`src/rtl/dm_pkg.sv`:
```
// dm_pkg: store type codes and buffered store entry layout shared by the store buffer and its lane aligner
package dm_pkg;
  localparam logic [5:0] SW = 6'b000111;
  localparam logic [5:0] SH = 6'b010011;
  localparam logic [5:0] SB = 6'b010100;
  typedef struct packed {
    logic [29:0] word_addr;
    logic [3:0]  be;
    logic [31:0] wdata;
  } dm_st_entry_t;
endpackage

```
`src/rtl/dm_store_align.sv`:
```
// dm_store_align: combinational lane encoder (st_type, addr[1:0], data -> be, wdata, misaligned); unknown types encode be=0000
module dm_store_align
  import dm_pkg::*;
(
  input  logic [5:0]  st_type,
  input  logic [1:0]  addr,
  input  logic [31:0] data,
  output logic [3:0]  be,
  output logic [31:0] wdata,
  output logic        misaligned
);
  always_comb begin
    misaligned = (st_type == SW && addr != 2'b00) || (st_type == SH && addr[0]);
    be = st_type == SW ? 4'b1111 :
         st_type == SH ? (addr[1] ? 4'b1100 : 4'b0011) :
         st_type == SB ? 4'b0001 << addr :
         4'b0000;
    wdata = st_type == SW ? data :
            st_type == SH ? (addr[1] ? {data[15:0], 16'b0} : {16'b0, data[15:0]}) :
            st_type == SB ? {4{data[7:0]}} :
            32'b0;
  end
endmodule

```
`src/rtl/dm_store_buffer.sv`:
```
// dm_store_buffer: in-order store FIFO (MEM-stage push, data-memory drain, word-granular load hit); define DM_STORE_MISALIGN_EXC_EN to trap misaligned SW/SH on the misalign port instead of enqueueing them
module dm_store_buffer
  import dm_pkg::*;
#(
  parameter int DEPTH = 4
) (
  input  logic        clk,
  input  logic        reset,
  input  logic        st_valid,
  output logic        st_ready,
  input  logic [5:0]  st_type,
  input  logic [31:0] st_addr,
  input  logic [31:0] st_data,
  output logic        mem_valid,
  input  logic        mem_ready,
  output logic [31:0] mem_addr,
  output logic [31:0] mem_wdata,
  output logic [3:0]  mem_be,
  input  logic [31:0] ld_addr,
  output logic        ld_hit,
`ifdef DM_STORE_MISALIGN_EXC_EN
  output logic        empty,
  output logic        misalign
`else
  output logic        empty
`endif
);
  localparam int AW = $clog2(DEPTH);
`ifdef DM_STORE_MISALIGN_EXC_EN
  localparam bit EXC_EN = 1'b1;
`else
  localparam bit EXC_EN = 1'b0;
`endif
  dm_st_entry_t ent [DEPTH];
  logic [DEPTH-1:0] vld;
  logic [AW-1:0] head, tail;
  logic [AW:0] count;
  logic [3:0] be;
  logic [31:0] wdata;
  logic mis, acc, push, pop;
  logic unused_ld;
  dm_store_align u_align (
    .st_type(st_type),
    .addr(st_addr[1:0]),
    .data(st_data),
    .be(be),
    .wdata(wdata),
    .misaligned(mis)
  );
  assign empty = count == '0;
  assign st_ready = count != (AW+1)'(DEPTH);
  assign mem_valid = !empty;
  assign acc = st_valid && st_ready;
  assign push = acc && !(EXC_EN && mis);
  assign pop = mem_valid && mem_ready;
  assign mem_addr = {ent[head].word_addr, 2'b00};
  assign mem_be = ent[head].be;
  assign mem_wdata = ent[head].wdata;
  assign unused_ld = ^ld_addr[1:0];
  always_comb begin
    ld_hit = 1'b0;
    for (int i = 0; i < DEPTH; i++)
      ld_hit = ld_hit | (vld[i] && ent[i].word_addr == ld_addr[31:2]);
  end
  always_ff @(posedge clk)
    if (push) ent[tail] <= '{word_addr: st_addr[31:2], be: be, wdata: wdata};
  always_ff @(posedge clk) begin
    if (reset) begin
      head <= '0;
      tail <= '0;
      count <= '0;
      vld <= '0;
    end else begin
      if (push) begin
        vld[tail] <= 1'b1;
        tail <= tail + 1'b1;
      end
      if (pop) begin
        vld[head] <= 1'b0;
        head <= head + 1'b1;
      end
      count <= count + (AW+1)'(push) - (AW+1)'(pop);
    end
  end
`ifdef DM_STORE_MISALIGN_EXC_EN
  always_ff @(posedge clk)
    misalign <= reset ? 1'b0 : acc && mis;
`endif
endmodule

```
`config.mk`:
```
export PLATFORM = asap7
export DESIGN_NAME = dm_store_buffer
export DESIGN_NICKNAME = d
export VERILOG_FILES = /design/src/rtl/dm_pkg.sv /design/src/rtl/dm_store_align.sv /design/src/rtl/dm_store_buffer.sv
export SDC_FILE = /design/constraint.sdc
export NUM_CORES = 1
export LEC_CHECK = 0
export ABC_AREA = 1
export BUFFER_PORTS_ARGS = -buffer_cell BUFx2_ASAP7_75t_R
export CORE_ASPECT_RATIO = 1.4
export CORE_MARGIN = 1.2
export CORE_UTILIZATION = 29
export CORNER = WC
export CTS_BUF_LIST = BUFx4_ASAP7_75t_R
export DETAILED_ROUTE_END_ITERATION = 8
export GPL_ROUTABILITY_DRIVEN = 0
export PLACE_DENSITY_LB_ADDON = 0.08
export SETUP_SLACK_MARGIN = 50.0
export SLEW_MARGIN = 10
export SYNTH_ARGS = -nofsm -noshare
export SYNTH_HDL_FRONTEND = slang
export SYNTH_SLANG_ARGS = --single-unit
```
`constraint.sdc`:
```
# times in ps, capacitances in fF
create_clock -name clk -period 820 [get_ports clk]
set_clock_uncertainty 5 [all_clocks]
set_input_delay 82 -clock clk [delete_from_list [all_inputs] [get_ports clk]]
set_output_delay 82 -clock clk [all_outputs]
set_load 2 [all_outputs]
```
==> results.cfg, run 1 <==
[status]
status = finished, final reports clean

[clock_network]
post_cts_resized = 0
clock_sink_count = 277
h-tree-depth = 2
clockBufferDepth = 3
cts_made_buffers = 52
clock_latency_ps = 151
cts-root-buf = BUFx4
clk_pin_slew_ps = 27
cts_tree = done
postCtsSetupRepairBufs = 0

[sta]
fin_tns_setup_ps = 0
setup_viol = 0
maxSlewViolCount = 0
relSlewSlack = 0.201
worst_pin_slew_ps = 256
finalCritPeriodShare = 0.869
rsz0062_at_grt = no
max_freq_ghz = 1.40
hold_viol_final = 0
fin_crit_ps = 713

[layout]
final_net_count = 2163
multiInputGateArea_sq_um = 125
area_growth_pct = 13.2
register_area_sq_um = 80.8
n_antenna_cell = 0
fill_cells = 3723
drive_gt1_frac = 0.269

[yosys]
syn_area_per_cell_sq_um = 0.123
synth_area_leader_cell = DFFHQNx1
synth_comb_area_leader = compound AO/OA/AOI/OAI gates
ys_ff_latch = 277
yosys.area_share.adder = 0.000919
yosysSeqAreaShare = 0.364
synth_cell_types = 31
synth_top_area_frac = 0.364
ys_async_sr_fraction = 0
synthesis.area_sq_um = 222
netlist_instances = 1805
synth_warnings = 1
ys_top_cells_by_area = DFFHQNx1 (36%), AO21x1 (15%), NOR2x1 (11%), AOI21x1 (7.9%), NAND2x1 (7.8%)
synth_compound_area_frac = 0.297
yosys.area_share.xor_xnor = 0.0325
synth_ff_type = DFFHQNx1
synth_simple_gate_area_frac = 0.232

[setup_path]
critPathLaunchType = flip-flop
rr_startpoint = count[1]
crit_arrival_ps = 626
end_kind = output pin
cp_max_fo = 30
path_class = reg -> out
critPathRequiredTime_ps = 733

[place]
port_buffers = 173
hpwl_microns = 4560

[drt]
dr.pass1.iters = 4
via_per_inst = 6.80
wl_per_cell_microns = 2.79
drt-total-wl_microns = 6500
dr_wl_m3_microns = 3460
m2_length_microns = 2500
ant_nets = 0
dr_wl_m4_microns = 331
drtIter0Drc = 165
num_vias = 15800
drc_errors = 0

[die]
coreArea_sq_um = 756
die-width_microns = 25.8
start_util = 0.294
rows = 120
die_h_microns = 35.1
ioPinCount = 178
die_area_sq_um = 906

[grt]
grt_max_degree = 62
grt_pass1_wl_microns = 9380
grt_usage = 0.0851
overflow = 0
grt_pass1_vias = 14900

[min_path]
hold_class = in -> reg
hold_start = st_data[24]

[power_and_ir_drop]
vdd_drop_max_mv = 1.34
power_uw = 1820
leakagePower_uw = 2.70
power_density_nw_per_um2 = 7240

[run]
drv_cap = 0
-- repair_timing --
item / in CTS / in global routing
hold endpoints to repair: 250 / 109
endpoints found under the setup margin: 0 / 0
hold buffers: 102 / 32
-- logic make-up after synthesis --
group,count (synthesis)
xor gates and xnor gates,45
AOI/OAI and AO/OA,654
buffers and inverters,247
other,1
and+or+nand+nor,580
DFF,277
adders and majority gates,1
-- power by group --
part           internal [uW]  total (uW)  switching, uW
sequential               608         760            152
combinational            411         802            389
clock                    137         258            120
-- cell usage after synthesis (2+ instances only) --
library cell,n
AO21x1,384
DFFHQNx1,277
NOR2x1,272
NAND2x1,199
AOI21x1,151
INVx1,109
BUFx2,92
OAI21x1,84
AND2x2,77
XNOR2x2,32
BUFx3,26
OAI22x1,18
AND3x1,16
BUFx6f,14
XOR2x2,13
AOI22x1,7
OA21x2,5
BUFx4f,4
NAND3x1,4
AOI211x1,3
AND4x1,2
INVx3,2
NOR2x2,2
NOR3x1,2
OA211x2,2
OR2x2,2
OR3x1,2
-- worst max-delay path: stages (launching register included) --
cell	delay, ps
DFFHQNx3	174
INVx3	24
BUFx2	118
AO21x1	55
AO21x1	28
NAND2x1	24
BUFx2	40
-- cell usage in the layout, fill, tap and decap left out, types with 2 or more instances in the layout --
cell	Yosys	layout
AO21x1	384	384
BUFx2	92	315
DFFHQNx1	277	275
NOR2x1	272	272
NAND2x1	199	199
AOI21x1	151	151
INVx1	109	107
OAI21x1	84	84
BUFx4	0	80
AND2x2	77	77
XNOR2x2	32	32
OAI22x1	18	18
AND3x1	16	16
XOR2x2	13	13
INVx2	0	8
AOI22x1	7	7
BUFx6f	14	7
OA21x2	5	5
BUFx3	26	5
BUFx5	0	5
INVx3	2	4
NAND3x1	4	4
AOI211x1	3	3
OR2x2	2	2
NOR3x1	2	2
AND4x1	2	2
NOR2x2	2	2
OR3x1	2	2
OA211x2	2	2
DFFHQNx3	0	2
TIELOx1	1	2
-- final cells by class --
type | count | area share
Clock inverter | 9 | 0.00215
Sequential cell | 277 | 0.322
Multi-Input combinational cell | 1280 | 0.496
Inverter | 111 | 0.0198
Clock buffer | 80 | 0.0325
Tap cell | 240 | 0.0278
Timing Repair Buffer | 332 | 0.0995
Tie cell | 2 | 0.000348
-- stage by stage --
stage | hold WS [ps] | setup slack (ps) | area (sq um) | std cells | util
2_1_floorplan | 68.7 | 339 | 222 | 1806 | -
3_3_place_gp | 71.1 | 232 | 233 | 2106 | 0.308
3_5_place_dp | 71.7 | 230 | 233 | 2106 | 0.308
4_1_cts | 1.88 | 89.6 | 249 | 2297 | 0.329
5_1_grt | 0.264 | 64.1 | 251 | 2331 | 0.333
6_report | 15.4 | 107 | 251 | 2331 | 0.333
-- state kept, by name, indices dropped and copies added (netlist names), named ones only --
signal	cells
vld	4
tail	2
ent	264
count	3
head	2
-- routing by layer --
layer,GRT usage,up-vias,share of wire
M7,0,-,0
M6,0,0,0
M5,0.0216,0,0.034
M4,0.0200,146,0.051
M3,0.193,529,0.53
M2,0.175,8764,0.38
M1,-,6410,-
-- final timing paths --
check / to / slack [ps] / cells past startpoint
worst max register to register: ent[3][57] / 237 / 8
worst max-delay path: mem_addr[28] / 107 / 6
worst min-delay path: ent[3][24] / 15 / 5
worst min register to register: ent[2][32] / 71 / 1
Note: power is estimated with default switching activity, not from simulation.
==> run 2, diff against run 1 <==
- CORE_ASPECT_RATIO: 1.4 -> not set
==> run 2 against run 1 <==
Setup slack better by 7.7 ps. Die area is 0.20% lower. Final area is 0.78% higher. Sequential share of layout area is 0.25 points lower. Power is 0.21% higher. Worst hold slack worse by 3.5 ps. Count of clock-buffer cells in the layout is 6 lower. Combinational power is 0.7% higher. Core utilization is 0.41 points higher. Critical path type unchanged.
==> results.cfg, run 2 (synthesis results as in run 1) <==
[grt]
grt_pass1_vias = 15000
grt_max_degree = 73
grt_usage = 0.0843
m4_usage = 0.0183
grt.m3_usage = 0.173
grt_pass1_wl_microns = 9210
grt_use_m2 = 0.191
overflow = 0
busiest_layer = M2

[setup_path]
rr_startpoint = count[1]
critPathRequiredTime_ps = 733
cp_max_fo = 23
cpMostUsedCell = AO21x1
worst_path_max_delay_cell = DFFHQNx3
path_buf_inv = 3
critPathLaunchType = flip-flop
path_delay_family = buffers and inverters
end_kind = output pin
path_class = reg -> out
crit_arrival_ps = 618
max_stage_delay_ps = 156
crit_chain = INVx3, BUFx5, AO21x1, AO21x1, NAND2x1, BUFx2

[layout]
largest_register = ent
mostFrequentLayoutCell = AO21x1
final_net_count = 2185
n_antenna_cell = 0
drive_gt1_frac = 0.276
multiInputGateArea_sq_um = 125
largest_registers = ent (264), vld (4), count (3)
largest_reg_flops = 264
area_growth_pct = 14.1
mostFrequentLayoutCells = AO21x1 (384), BUFx2 (334), DFFHQNx1 (275)
layoutNonFillerInstCount = 2366
fin_util = 0.337
fill_cells = 3788
register_area_sq_um = 80.8

[sta]
maxSlewViolCount = 0
relSlewSlack = 0.168
worst_pin_slew_ps = 266
max_freq_ghz = 1.42
fin_tns_setup_ps = 0
fin_hold_ws_ps = 11.9
finalCritPeriodShare = 0.860
setup_viol = 0
rsz0062_at_grt = no
hold_viol_final = 0
fin_crit_ps = 705

[die]
die-width_microns = 30.1
rows = 101
start_util = 0.295
ioPinCount = 178
die_h_microns = 30.1
die_area_sq_um = 904
coreArea_sq_um = 752

[min_path]
hold_start = st_data[29]
hold_class = in -> reg

[clock_network]
clock_latency_ps = 156
clock_sink_count = 277
h-tree-depth = 2
cts-root-buf = BUFx4
cts_made_buffers = 55
clk_pin_slew_ps = 26
clockBufferDepth = 3
cts_tree = done

[drt]
via_per_inst = 6.84
ant_nets = 0
wl_per_cell_microns = 2.70
drc_errors = 0
drt-total-wl_microns = 6400
dr_wl_m4_microns = 334
dr_wl_m3_microns = 3120
dr.pass1.iters = 4
drtIter0Drc = 196
m2_length_microns = 2670
num_vias = 16200

[run]
drv_cap = 0

[place]
port_buffers = 173
dp.cells = 2119
hpwl_microns = 4440

[power_and_ir_drop]
leakagePower_uw = 2.72
swShare = 0.365
p_comb_frac = 0.443
vdd_drop_max_mv = 1.72
power_density_nw_per_um2 = 7200
p_clk_frac = 0.141
power_uw = 1820
p_sw_uw = 666
sequentialPowerShare = 0.417
p_int_uw = 1160

[status]
status = finished, final reports clean
==> run 2: metrics by stage <==
step           cell area, sq um  setup WS, ps
2_1_floorplan               222           339
3_3_place_gp                233           256
3_5_place_dp                233           255
4_1_cts                     251          86.4
5_1_grt                     253          75.3
6_report                    253           115
==> run 2: path summary, 6_finish.rpt <==
kind / end / cells past startpoint / slack [ps]
max reg2reg: ent[1][52] / 9 / 228
min: ent[3][29] / 5 / 12
min reg2reg: ent[0][34] / 1 / 71
max: mem_wdata[13] / 6 / 115
==> run 2: routing by layer <==
metal	part of all wire	vias to the layer above
M3	0.49	565
M4	0.052	191
M1	-	6454
M6	0	0
M5	0.043	2
M7	0	-
M2	0.42	8980
==> run 2: final cells by class <==
type / count / area share
clock buffers: 74 / 0.0298
inverters: 111 / 0.0198
tie cells: 2 / 0.000345
multi-input cells: 1280 / 0.493
clock inverters: 18 / 0.00437
well taps: 253 / 0.0291
repair buffers: 351 / 0.105
flip-flops and latches: 277 / 0.319
==> run 2: what timing repair did <==
action,CTS,global route
setup endpoints to repair,0,20
resized for setup,0,2
hold endpoints to repair,263,76
setup buffers,0,1
hold buffers,131,22
==> run 2: power groups by stage <==
stage	clock network, uW	logic, uW	registers (uW)
5_1_grt	277	858	773
4_1_cts	263	816	762
2_1_floorplan	0	664	742
3_3_place_gp	0	794	774
3_5_place_dp	0	797	774
6_report	257	808	760
==> run 2: worst reg2reg max path: stages (launching register included) <==
cell	delay, ps
DFFHQNx1	102
NAND2x1	36
OR2x2	42
NAND2x2	24
OR2x6	51
NOR2x2	69
BUFx6f	117
NOR2x1	76
AO21x1	40
BUFx2	30
